$ cat config.mk
export PLATFORM = asap7
export DESIGN_NAME = kyber_absorb_framer
export DESIGN_NICKNAME = d
export VERILOG_FILES = /design/src/rtl/kyber_absorb_framer.sv
export SDC_FILE = /design/constraint.sdc
export NUM_CORES = 1
export LEC_CHECK = 0
export ABC_CLOCK_PERIOD_IN_PS = 290
export BUFFER_PORTS_ARGS = -buffer_cell BUFx2_ASAP7_75t_R
export CORE_ASPECT_RATIO = 1.75
export CORE_UTILIZATION = 45
export CORNER = TC
export CTS_CLUSTER_SIZE = 40
export DETAILED_ROUTE_END_ITERATION = 8
export PLACE_DENSITY = 0.78
export SLEW_MARGIN = 20
export SYNTH_ARGS = -nofsm -noshare
export SYNTH_HDL_FRONTEND = slang
export SYNTH_SLANG_ARGS = --single-unit
export TNS_END_PERCENT = 1
$ cat constraint.sdc
# times in ps, capacitances in fF
create_clock -name i_clk -period 290 [get_ports i_clk]
set_clock_uncertainty 15 [all_clocks]
set_input_delay 29 -clock i_clk [delete_from_list [all_inputs] [get_ports i_clk]]
set_output_delay 29 -clock i_clk [all_outputs]
set_load 0.5 [all_outputs]
$ cat src/rtl/kyber_absorb_framer.sv
// kyber_absorb_framer
//   Frames a Kyber pk/ct word stream into absorb rate blocks for the hash
//   core input FIFO. Message words pass through with zero latency. m_last
//   marks every rate-block boundary. The SHA-3/SHAKE multi-rate pad
//   (PAD_BYTE ... 0x80) is appended after the final message word. The
//   message length comes from a k/mode table or from len_words.
//
// Ports
//   i_clk, i_rst      clock (rising edge), synchronous active-high reset
//   i_start           begin frame (sampled only in IDLE)
//   i_mode [1:0]      0 pk, 1 ct, 2 custom (i_len_words), 3 reserved
//   i_k [2:0]         Kyber rank 2/3/4, sampled with i_start
//   i_len_words       custom length in words, sampled with i_start, >= 1
//   i_s_valid/i_s_data/o_s_ready   upstream word stream
//   o_m_valid/o_m_data/o_m_last/i_m_ready  hash FIFO word stream
//   o_busy            frame in progress
//   o_done            one-cycle pulse after the final pad word is accepted
//   o_err             one-cycle pulse after a rejected start
//   o_blk_cnt [5:0]   rate blocks emitted in the current/last frame
module kyber_absorb_framer #(
  parameter int          RATE_WORDS = 34,
  parameter logic [7:0]  PAD_BYTE   = 8'h06,
  parameter int          LEN_W      = 10
) (
  input  logic             i_clk,
  input  logic             i_rst,
  input  logic             i_start,
  input  logic [1:0]       i_mode,
  input  logic [2:0]       i_k,
  input  logic [LEN_W-1:0] i_len_words,
  input  logic             i_s_valid,
  input  logic [31:0]      i_s_data,
  output logic             o_s_ready,
  output logic             o_m_valid,
  output logic [31:0]      o_m_data,
  output logic             o_m_last,
  input  logic             i_m_ready,
  output logic             o_busy,
  output logic             o_done,
  output logic             o_err,
  output logic [5:0]       o_blk_cnt
);

  localparam int IW = (RATE_WORDS > 2) ? $clog2(RATE_WORDS) : 2;
  localparam logic [IW-1:0] LAST_IDX = IW'(RATE_WORDS - 1);
  localparam logic [IW-1:0] PRE_IDX  = IW'(RATE_WORDS - 2);

  typedef enum logic [2:0] {
    S_IDLE,
    S_DATA,
    S_PAD_FIRST,
    S_PAD_ZERO,
    S_PAD_LAST,
    S_DONE
  } state_t;

  state_t           r_state;
  state_t           w_state_nxt;
  logic [LEN_W-1:0] r_words_left;
  logic [IW-1:0]    r_widx;
  logic [5:0]       r_blk_cnt;
  logic             r_err;

  logic [LEN_W-1:0] w_len;
  logic             w_len_ok;
  logic             w_xfer;
  logic             w_start_ok;
  logic             w_start_bad;

  // Message length lookup; w_len_ok low means the start is rejected.
  always_comb begin
    w_len    = '0;
    w_len_ok = 1'b0;
    case (i_mode)
      2'd0: begin
        case (i_k)
          3'd2: begin w_len = LEN_W'(200); w_len_ok = 1'b1; end
          3'd3: begin w_len = LEN_W'(296); w_len_ok = 1'b1; end
          3'd4: begin w_len = LEN_W'(392); w_len_ok = 1'b1; end
          default: ;
        endcase
      end
      2'd1: begin
        case (i_k)
          3'd2: begin w_len = LEN_W'(192); w_len_ok = 1'b1; end
          3'd3: begin w_len = LEN_W'(272); w_len_ok = 1'b1; end
          3'd4: begin w_len = LEN_W'(392); w_len_ok = 1'b1; end
          default: ;
        endcase
      end
      2'd2: begin
        w_len    = i_len_words;
        w_len_ok = (i_len_words != '0);
      end
      default: ;
    endcase
  end

  assign w_start_ok  = (r_state == S_IDLE) && i_start &&  w_len_ok;
  assign w_start_bad = (r_state == S_IDLE) && i_start && !w_len_ok;

  // Output decode and next state. Outputs depend only on state and
  // registered counters (plus pass-through in DATA), so they hold while
  // the FIFO stalls.
  always_comb begin
    w_state_nxt = r_state;
    o_m_valid   = 1'b0;
    o_m_data    = 32'h0;
    o_m_last    = 1'b0;
    o_s_ready   = 1'b0;
    o_done      = 1'b0;

    case (r_state)
      S_DATA: begin
        o_m_valid = i_s_valid;
        o_m_data  = i_s_data;
        o_s_ready = i_m_ready;
        o_m_last  = (r_widx == LAST_IDX);
      end
      S_PAD_FIRST: begin
        o_m_valid = 1'b1;
        if (r_widx == LAST_IDX) begin
          // Single-word pad: start byte and final 0x80 share the word.
          o_m_data = {8'h80, 16'h0, PAD_BYTE};
          o_m_last = 1'b1;
        end else begin
          o_m_data = {24'h0, PAD_BYTE};
        end
      end
      S_PAD_ZERO: begin
        o_m_valid = 1'b1;
      end
      S_PAD_LAST: begin
        o_m_valid = 1'b1;
        o_m_data  = 32'h8000_0000;
        o_m_last  = 1'b1;
      end
      S_DONE: begin
        o_done = 1'b1;
      end
      default: ;
    endcase

    w_xfer = o_m_valid & i_m_ready;

    case (r_state)
      S_IDLE: begin
        if (w_start_ok) w_state_nxt = S_DATA;
      end
      S_DATA: begin
        if (w_xfer && (r_words_left == LEN_W'(1))) w_state_nxt = S_PAD_FIRST;
      end
      S_PAD_FIRST: begin
        if (w_xfer) begin
          if (r_widx == LAST_IDX)     w_state_nxt = S_DONE;
          else if (r_widx == PRE_IDX) w_state_nxt = S_PAD_LAST;
          else                        w_state_nxt = S_PAD_ZERO;
        end
      end
      S_PAD_ZERO: begin
        if (w_xfer && (r_widx == PRE_IDX)) w_state_nxt = S_PAD_LAST;
      end
      S_PAD_LAST: begin
        if (w_xfer) w_state_nxt = S_DONE;
      end
      S_DONE: begin
        w_state_nxt = S_IDLE;
      end
      default: w_state_nxt = S_IDLE;
    endcase
  end

  always_ff @(posedge i_clk) begin
    if (i_rst) begin
      r_state      <= S_IDLE;
      r_words_left <= '0;
      r_widx       <= '0;
      r_blk_cnt    <= '0;
      r_err        <= 1'b0;
    end else begin
      r_state <= w_state_nxt;
      r_err   <= w_start_bad;
      if (w_start_ok) begin
        r_words_left <= w_len;
        r_widx       <= '0;
        r_blk_cnt    <= '0;
      end
      // widx keeps counting through the pad so block boundaries stay
      // aligned to the whole message+pad stream.
      if (w_xfer) begin
        r_widx <= (r_widx == LAST_IDX) ? '0 : r_widx + IW'(1);
        if (o_m_last) r_blk_cnt <= r_blk_cnt + 6'd1;
        if (r_state == S_DATA) r_words_left <= r_words_left - LEN_W'(1);
      end
    end
  end

  assign o_busy    = (r_state != S_IDLE);
  assign o_err     = r_err;
  assign o_blk_cnt = r_blk_cnt;

endmodule

---- Word-level counts from Yosys, hierarchy flattened ----
Cells that the tools add are included.
word-level totals
  register bits ........................... 26
  input port bits ......................... 52
  output and inout bits ................... 44
  logic and storage cells ................. 71
operators by class
  add/subtract/negate cells ............... 3
  equal/unequal tests ..................... 18
  multiplexer cells ....................... 29
  bitwise operators ....................... 1
  reductions and logical operators ........ 15
operators by type and width
  kind                   count
  $pmux 32 s3            1
  $pmux 9 s3             2
  $mux 6                 6
  $mux 32                1
  $mux 10                3
  $pmux 10 s3            1
  $mux 3                 7
  $pmux 3 s5             1
  $add 6x1->6 const B    2
  $eq 3x2->1 const B     4
  $eq 6x6->1 const B     2
  $eq 10x1->1 const B    1
  $ne 2x2->1 const B     5
  $reduce_bool 10->1     1
  $sub 10x1->10 const B  1
  $eq 3x3->1 const B     3
  $reduce_or 3->1        2
  $logic_and 1x1->1      5
  $reduce_and 5->1       1
  $mux 1                 4
  $pmux 1 s2             2
  $eq 3x1->1 const B     1
  $logic_not 3->1        1
  $pmux 1 s3             1
  other kinds (8)        8

---- Depth between registers and ports, before layout ----
Gate-level depths: netlist (run 1).
  depth in word-level cells ............... 8
  gate-level depth with buffers ........... 8
  mapped depth without buffers ............ 6

---- Worst setup path before layout (run 1) ----
Ideal clock, no wire load.
  path type ............................... register to register
  start ................................... register r_widx[2]
  end ..................................... register r_blk_cnt[5], in the netlist o_blk_cnt[5]
  library setup time ...................... 17.0 ps
  arrival ................................. 254.0 ps
  data required time ...................... 258.0 ps
  path slack .............................. 4.0 ps
  cell stages (with the launch flop) ...... 8
  buffers on the path ..................... 1
  clock period less this slack ............ 286.0 ps
  cells stage by stage .................... DFFHQNx1 > AND4x1 > AND3x1 > AO21x1 > BUFx6f > AND3x4 > AND4x1 > AO21x2
between the ends
  word-level cells in the longest chain between the ends .. 5
RTL lines
  element                 RTL line  RTL
  from (decl)             60        logic [IW-1:0] r_widx;
  from (signal assigned)  191       r_widx <= (r_widx == LAST_IDX) ? '0 : r_widx + IW'(1);
  $eq 6x6->1 (*)          118, 122
  $mux 1                  122       if (r_widx == LAST_IDX) begin
  $pmux 1 s3 (*)          113       case (r_state)
  net o_m_last            36        output logic o_m_last,
  $mux 6 (*)              192       if (o_m_last) r_blk_cnt <= r_blk_cnt + 6'd1;
  $mux 6 (*)              190       if (w_xfer) begin
  to (signal assigned)    192
  to (decl)               61        logic [5:0] r_blk_cnt;
Mark *: on every way through the listed nets, which the timed path passes. The rest lies on a longest branch.
A chain may end at the register's enable or synchronous reset.

---- Worst setup path after layout (run 1) ----
  start ................................... register r_state[0]
  end ..................................... output port o_m_data[31]
between the ends
  word-level cells in the longest chain between the ends .. 2
  elaborated cells between the ends (all ways) .. 4
  those cells by class .................... eq/ne: 3; mux: 1
RTL lines
  element                             RTL line  RTL
  from (decl)                         57        state_t r_state;
  from (signal assigned)              181       r_state <= w_state_nxt;
  $eq 3x3->1 (tied with other cells)  113
  $pmux 32 s3 (*)                     113
  to (decl)                           35        output logic [31:0] o_m_data,
Mark *: on every way between the ends. The rest lies on a longest branch, timed or not.

==> flow_summary.yaml, run 1 <==
outcome:
  status: "finished, violations left"
  violations: "negative setup slack"
timing:
  finalCriticalPeriod_ps: 301.2
  hold_viol: 0
  setup_viol: 48
  timing.fmax_mhz: 3320
  tightestPinTransition_ps: 64.16
  maxSlewViolCount: 0
  min_period_over_period_pct: 103.9
  setup_ws_ps: -11.22
  rsz0062_at_grt: "yes"
  maxSlewHeadroom_pct: 79.95
synthesis:
  synth_cells: 263
  synthesis.nets: 315
  yosysMostFrequentCell: "AND2x2"
  synth_area_um2: 29.71
  synth_adder_area_share_pct: 0
  yosys.cell_types.count: 37
  synth_top_area_share_pct: 25.52
  synth_area_leaders: "DFFHQNx1, AND2x2, AO21x1"
  synth_comb_area_leader: "simple AND/OR/NAND/NOR gates"
  postSynthAreaPerCell_um2: 0.1130
  ys_top_cells_by_count: "AND2x2, AO21x1, INVx1"
  ys_ff_latch: 26
  async_reset_ff_share_pct: 0
  yosysTopAreaCell: "DFFHQNx1"
  synth_compound_area_share_pct: 29.74
  ys_seq_area_share_pct: 25.52
  ys.warnings.count: 1
  synthSimpleGateAreaFrac_pct: 36.02
  synth-xor-area-share_pct: 1.079
  yosys_most_used_dff: "DFFHQNx1"
hold_path:
  hold_path_class: "input port to flop"
  min_from: "i_m_ready"
  holdPathEnd: "r_widx[5]"
  holdPathStages: 4
global_route:
  grt_pass1_vias: 2778
  grt_remaining_overflow: 0
  grt_max_degree: 17
  grtUsageTotal_pct: 8.735
  grt_pass1_wl_um: 1209
cts:
  clk_latency_ps: 53
  clkTransAtPathRegs_ps: 50
  cts_root_buf: "BUFx2"
  cts_max_level: 1
  clock_sinks: 26
  cts_tree: "built"
  numCtsBuffers: 3
  clk_path_buf_depth: 2
floorplan:
  rows: 39
  die_height_um: 12.75
  io_pins: 96
  die_area_um2: 103.8
  fp.coreArea_um2: 64.25
  die_x_um: 8.142
  start_util_pct: 46.24
finish:
  drive_gt1_share_pct: 56.09
  fin_nets: 447
  num-fill-cells: 387
  n_antenna_cell: 0
  syn2layout_area_growth_pct: 43.77
routing:
  vias: 2897
  drc: 0
  routed_wl_um: 753
  drt_pass1_iterations: 3
  wl_m2_um: 249
  m3WireLength_um: 391
  via_per_inst: 6.138
  drtAntennaViolNets: 0
  first_iter_violations: 57
  wire_per_inst_um: 1.595
  route.m4.wl_um: 79
power:
  irDropWorstVdd_uv: 2042
  p_per_area_nw_per_um2: 6614
  p_total_mw: 0.2825
  p_leak_nw: 46.32
run:
  maxCapViolations: 0
setup_path:
  worstReg2RegEnd: "o_blk_cnt[4]"
  arrival_ps: 257
  crit_required_ps: 246
  r2r_cells: 8
  critPathKind: "flop to output port"
  reg2reg_setup_slack_ps: -8
  cp-start-kind: "flop"
  crit_path_end_kind: "output port"
  r2r-start: "r_state[0]"
  cp_max_fo: 4
placed_design:
  place.port_buffers: 95
  dpl.hpwl_um: 623
  gp_congestion: 0.5423
  dp_slack_ps: -5.186
## routing by layer
metal	GRT usage (%)	vias up	share of wire, %
M4	2.337	36	10
M2	16.68	1496	33
M7	0	-	0
M1	-	1187	-
M6	0	0	0
M5	2.990	0	4.2
M3	20.08	178	52
## worst max-delay path by stage
stage	slack, ps	to	startpoint	cells past startpoint
final	-11	o_m_data[31]	r_state[0]	6
after global routing	-18	o_m_last	r_state[0]	5
after CTS	-12	o_m_last	r_state[0]	5
after detailed placement	-5	o_blk_cnt[4]	i_len_words[0]	8
after global placement	-1	o_blk_cnt[1]	i_len_words[0]	8
after floorplan	4	o_blk_cnt[5]	r_widx[2]	7
## cells in the final DEF, fill, tap and decap left out, types with 5 or more instances in the layout
cell      netlist  routed
AND2x2         46      45
AND3x1         20      20
AND4x1          7       7
AO21x1         35      33
AO32x1          8       8
AOI21x1        13      13
BUFx2           6     101
BUFx3           2      30
BUFx6f          2       9
DFFHQNx1       26      25
INVx1          27      27
NAND2x1        10      10
OA21x2          7       7
OR2x2           5       5
OR3x1          10      10
## per-stage QoR
| stage | utilization (%) | setup TNS, ps | instances | hold slack [ps] | cell area (µm²) |
|---|---|---|---|---|---|
| floorplan | - | 0 | 263 | 38.73 | 29.71 |
| global placement | 63.38 | -3.244 | 456 | 46.53 | 40.72 |
| detailed placement | 63.38 | -17.21 | 456 | 47.45 | 40.72 |
| CTS | 66.30 | -186.7 | 471 | 9.135 | 42.60 |
| global route | 66.49 | -562.5 | 472 | 10.60 | 42.72 |
| finish | 66.49 | -204.3 | 472 | 9.485 | 42.72 |
## state kept, by name, indices dropped and copies added, names as in the netlist
| register | cells |
|---|---|
| r_words_left | 10 |
| o_blk_cnt | 6 |
| r_widx | 6 |
| r_state | 3 |
| o_err | 1 |
## critical path, stage by stage, from the launching register on
cell and delay, ps:
DFFHQNx2 80, BUFx6f 27, BUFx6f 17, AND2x4 18
AO22x1 24, AO21x1 20, BUFx2 18
## cell families after synthesis
logic type,count (synthesis)
AND/OR/NAND/NOR,115
XOR/XNOR,2
buffers and inverters,39
AO/OA/AOI/OAI,81
flip-flops,26
## power by group
part,leakage [nW],total [mW],internal [mW],switching (mW)
logic,40.3,0.120,0.0687,0.0511
clock network,0.281,0.0472,0.0123,0.0349
registers,5.78,0.116,0.112,0.00391
## repair_timing
item,4_1_cts,5_1_grt
endpoints found under the hold margin,7,0
gates resized for setup,16,1
setup buffers,4,1
hold buffers,6,0
cloned,1,0
pin swaps,7,1
endpoints found under the setup margin,36,50
## layout make-up
class                   instances  area [µm²]  share of cell area (%)
inverters                      28       1.254                   2.935
repair buffers                138       11.20                   26.21
clock inverters                 1     0.07290                  0.1706
multi-input cells             198       20.11                   47.06
clock buffers                   3      0.2187                  0.5119
flip-flops and latches         26       7.596                   17.78
well taps                      78       2.274                   5.324
Note: power is estimated with default switching activity, not from simulation.
==> run 2, diff against run 1 <==
--- a/config.mk
+++ b/config.mk
@@ -10,2 +10,3 @@
 export CORE_ASPECT_RATIO = 1.75
+export CORE_MARGIN = 1
 export CORE_UTILIZATION = 45
==> constraint.sdc (replaced) <==
# times in ps, capacitances in fF
create_clock -name i_clk -period 290 [get_ports i_clk]
set_clock_uncertainty 15 [all_clocks]
set_input_delay 87 -clock i_clk [delete_from_list [all_inputs] [get_ports i_clk]]
set_output_delay 87 -clock i_clk [all_outputs]
set_load 0.5 [all_outputs]
==> run 2 against run 1 <==
Net effect: the run still ends with negative setup slack unresolved; count of clock-buffer cells in the layout increased by 1; worst setup slack got worse by 39 ps; wire length decreased by 1.1%; non-clock buffer count unchanged; critical endpoint unchanged; largest power group unchanged.
==> flow_summary.yaml, run 2 (synthesized netlist as in run 1, its figures left out) <==
outcome:
  status: "finished, violations left"
  violations: "negative setup slack"
finish:
  multi_input_area_um2: 20.02
  syn2layout_area_growth_pct: 43.77
  largest_register: "r_words_left"
  num-fill-cells: 398
  fin_nets: 447
  ff_latch_area_um2: 7.582
  drive_gt1_share_pct: 56.35
  final_cell_mix: "BUFx2, AND2x2, BUFx3, AO21x1"
  n_antenna_cell: 0
  final_common_cell: "BUFx2"
  final_util_pct: 66.49
  largest_register_ffs: 10
floorplan:
  start_util_pct: 46.24
  die_x_um: 8.142
  fp.coreArea_um2: 64.25
  die_height_um: 12.75
  die_area_um2: 103.8
  io_pins: 96
  rows: 39
run:
  maxCapViolations: 0
setup_path:
  crit_path_end_kind: "output port"
  arrival_ps: 238
  critPathKind: "flop to output port"
  reg2reg_setup_slack_ps: -0.9
  cp_max_fo: 6
  cp-start-kind: "flop"
  crit_required_ps: 188
power:
  swShare_pct: 30.63
  p_total_mw: 0.2809
  combPwrFrac_pct: 41.6
  p_leak_nw: 46.41
  irDropWorstVdd_uv: 1848
  p_per_area_nw_per_um2: 6575
  p_sw_mw: 0.08604
  sequentialPowerShare_pct: 40.9
  pwr-share-clk_pct: 17.5
  intPower_mw: 0.1948
cts:
  cts_tree: "built"
  clkTransAtPathRegs_ps: 44
  clk_latency_ps: 51
  cts_root_buf: "BUFx2"
  clk_path_buf_depth: 2
  numCtsBuffers: 3
  cts_max_level: 1
  cts_hold_buffers: 0
  clock_sinks: 26
placed_design:
  place.port_buffers: 95
  gp_congestion: 0.5423
  dpl.hpwl_um: 628.2
  dp_slack_ps: -60.36
routing:
  wl_m2_um: 254
  drtAntennaViolNets: 0
  first_iter_violations: 48
  wire_per_inst_um: 1.578
  routed_wl_um: 745
  via_per_inst: 5.930
  vias: 2799
  drt_pass1_iterations: 2
  drc: 0
  route.m4.wl_um: 72
  m3WireLength_um: 390
global_route:
  grt_max_degree: 16
  grt_remaining_overflow: 0
  grtUsageTotal_pct: 8.809
  grt_pass1_wl_um: 1223
  grt_pass1_vias: 2818
timing:
  rsz0062_at_grt: "yes"
  tightestPinTransition_ps: 57.80
  setup_viol: 38
  maxSlewHeadroom_pct: 81.94
  hold_viol: 0
  hold_slack_ps: 50.17
  min_period_over_period_pct: 117.4
  timing.fmax_mhz: 2938
  fin_setup_tns_ps: -1693
  maxSlewViolCount: 0
  finalCriticalPeriod_ps: 340.3
  setup_ws_ps: -50.34
hold_path:
  hold_path_class: "input port to flop"
-- run 2: path summary, 6_finish.rpt --
check | startpoint | endpoint | depth (start not counted)
min | i_rst | r_widx[5] | 3
max reg2reg | r_state[0] | o_blk_cnt[5] | 8
max | r_state[0] | o_m_data[31] | 6
min reg2reg | r_words_left[8] | r_words_left[8] | 2
-- run 2: worst max-delay path, cell delays in order (launching register included) --
cell,delay (ps)
DFFHQNx1,65
BUFx6f,24
INVx3,10
AND2x2,23
AO22x1,27
AO21x1,20
BUFx3,17
-- run 2: timing repair --
item                       in CTS  in global routing
setup endpoints to repair      37                 48
resized for setup              13                  5
pin swaps                       2                  3
setup buffers                   3                  1
gates cloned                    1                  0
-- run 2: final cells by class --
cell class,count,area share [%]
inverter,28,3.038
multi-input combinational,198,46.86
clock buffer,4,0.7850
sequential,26,17.75
tap,78,5.324
timing repair buffer,138,26.25
-- run 2: metrics by stage --
step / std cells / area [µm²]
floorplan: 263 / 29.71
global placement: 463 / 41.45
detailed placement: 463 / 41.45
CTS: 471 / 42.43
global route: 472 / 42.72
finish: 472 / 42.72
-- run 2: power by group through the flow --
| stage | Combinational [mW] | Sequential [mW] | Clock [mW] |
|---|---|---|---|
| floorplan | 0.0693 | 0.120 | 0 |
| global placement | 0.112 | 0.120 | 0 |
| detailed placement | 0.113 | 0.120 | 0 |
| CTS | 0.116 | 0.115 | 0.0498 |
| global route | 0.122 | 0.115 | 0.0525 |
| finish | 0.117 | 0.115 | 0.0492 |
-- run 2: metal layers --
metal,part of all wire [%],up-vias,GRT usage (%)
M2,34,1427,16.73
M7,0,-,0
M3,52,152,20.49
M5,3.6,0,2.667
M4,9.7,33,2.495
M6,0,0,0
M1,-,1187,-
==> run 3, diff against run 2 <==
- CTS_BUF_LIST: unset -> BUFx16f_ASAP7_75t_R
- HOLD_SLACK_MARGIN: unset -> 3.0
==> run 3 against run 2 <==
Net effect: critical endpoint unchanged; combinational power hardly changed; sequential power hardly changed; hold slack better by 2.7 ps; first-iteration DRC count is 35% higher; fmax is 7.2% higher; clock power is 130% higher; largest power group unchanged; the flow still finishes with violations (negative setup slack); largest cell class unchanged; critical path depth stayed put.
==> flow_summary.yaml, run 3 (synthesized netlist as in run 1, its figures left out) <==
outcome:
  status: "finished, violations left"
  violations: "negative setup slack"
finish:
  largest_register_ffs: 10
  syn2layout_area_growth_pct: 47.40
  instances_no_fill: 474
  largest_register: "r_words_left"
  final_common_cell: "BUFx2"
  final_cell_mix: "BUFx2, AND2x2, BUFx3, AO21x1"
  num-fill-cells: 384
  fin_nets: 449
  n_antenna_cell: 0
  drive_gt1_share_pct: 56.31
global_route:
  grt_pass1_wl_um: 1238
  grt_max_degree: 16
  grt_pass1_vias: 2822
  grt_remaining_overflow: 0
  grtUsageTotal_pct: 9.042
floorplan:
  rows: 39
  fp.coreArea_um2: 64.25
  start_util_pct: 46.24
  die_x_um: 8.142
  die_area_um2: 103.8
  die_height_um: 12.75
  io_pins: 96
power:
  intPower_mw: 0.2540
  irDropWorstVdd_uv: 3559
  combPwrFrac_pct: 34.0
  sequentialPowerShare_pct: 33.8
  p_leak_nw: 48.34
  swShare_pct: 26.82
  pwr-share-clk_pct: 32.2
  p_per_area_nw_per_um2: 7925
  p_sw_mw: 0.09309
timing:
  tightestPinTransition_ps: 60.92
  setup_ws_ps: -27.61
  setup_viol: 46
  fin_setup_tns_ps: -902.4
  timing.fmax_mhz: 3149
  rsz0062_at_grt: "yes"
  maxSlewHeadroom_pct: 80.96
  hold_viol: 0
  finalCriticalPeriod_ps: 317.6
  maxSlewViolCount: 0
  min_period_over_period_pct: 109.5
cts:
  cts_max_level: 1
  clk_path_buf_depth: 2
  clock_sinks: 26
  cts_hold_buffers: 0
  clk_latency_ps: 38
  numCtsBuffers: 3
  cts_root_buf: "BUFx16f"
  cts_tree: "built"
  clkTransAtPathRegs_ps: 12
routing:
  route.m4.wl_um: 69
  routed_wl_um: 760
  drtAntennaViolNets: 0
  m3WireLength_um: 404
  via_per_inst: 5.918
  first_iter_violations: 65
  wire_per_inst_um: 1.603
  vias: 2805
  drt_pass1_iterations: 2
  wl_m2_um: 260
  drc: 0
  dr.max_layer_used: "M5"
setup_path:
  crit_required_ps: 188
  max_stage_delay_ps: 56
  worstPathBufferInverterCount: 3
  critPathSlowestCell: "DFFHQNx1"
  cp_max_fo: 6
  critPathTopFamily: "flip-flops"
  cp-start-kind: "flop"
  crit_path_end_kind: "output port"
  critPathKind: "flop to output port"
  arrival_ps: 216
  path_cells: "BUFx6f, INVx3, AND2x2, AO22x1, AO21x1, BUFx3"
placed_design:
  dp_cells: 463
  gp_congestion: 0.5423
  dpl.hpwl_um: 628.2
  place.port_buffers: 95
hold_path:
  hold_path_class: "flop to flop"
run:
  maxCapViolations: 0
run 3: worst reg2reg max path, delay by kind of cell (launching register included):
kind / cells / stage delay (ps)
DFF: 1 / 55
xor gates and xnor gates: 1 / 33
AOI/OAI and AO/OA: 2 / 39
buffers and inverters: 2 / 47
and+or+nand+nor: 3 / 85
run 3: through the flow:
step	util (%)	area, µm²	setup WS (ps)	power (mW)	hold slack, ps
finish	68.16	43.80	-27.61	0.3471	52.87
global route	68.16	43.80	-35.27	0.3562	54.48
CTS	67.73	43.52	-28.72	0.3474	52.92
detailed placement	64.51	41.45	-60.36	0.2331	52.11
global placement	64.51	41.45	-55.65	0.2321	51.84
floorplan	-	29.71	-36.11	0.1895	49.43
run 3: path summary, 6_finish.rpt:
| check | to | slack, ps | cells past startpoint | from |
|---|---|---|---|---|
| worst max-delay path | o_m_data[31] | -28 | 6 | r_state[0] |
| worst max register to register | o_blk_cnt[5] | 4 | 8 | r_state[0] |
| worst min-delay path | r_words_left[8] | 53 | 2 | r_words_left[8] |
| worst min register to register | r_words_left[8] | 53 | 2 | r_words_left[8] |
run 3: timing repair:
| action | CTS | global route |
|---|---|---|
| pin swaps | 9 | 5 |
| hold endpoints to repair | 0 | 0 |
| endpoints found under the setup margin | 52 | 50 |
| gates cloned | 1 | 0 |
| resized for setup | 26 | 1 |
| setup buffers | 3 | 3 |
run 3: power groups by stage:
stage,Sequential [mW],Combinational [mW],Clock [mW]
2_1_floorplan,0.120,0.0693,0
3_3_place_gp,0.120,0.112,0
3_5_place_dp,0.120,0.113,0
4_1_cts,0.117,0.118,0.112
5_1_grt,0.117,0.123,0.116
6_report,0.117,0.118,0.112
run 3: cell type report:
class,count,area [µm²],share of cell area (%)
Clock buffer,3,0.9623,2.197
Clock inverter,1,0.05832,0.1332
Inverter,28,1.298,2.963
Multi-Input combinational cell,198,19.95,45.54
Sequential cell,26,7.582,17.31
Tap cell,78,2.274,5.193
Timing Repair Buffer,140,11.68,26.66
run 3: layer usage:
metal | global-route usage [%] | vias to the layer above
M1 | - | 1191
M2 | 17.02 | 1424
M3 | 21.15 | 153
M4 | 2.535 | 37
M5 | 2.788 | 0
M6 | 0 | 0
M7 | 0 | -
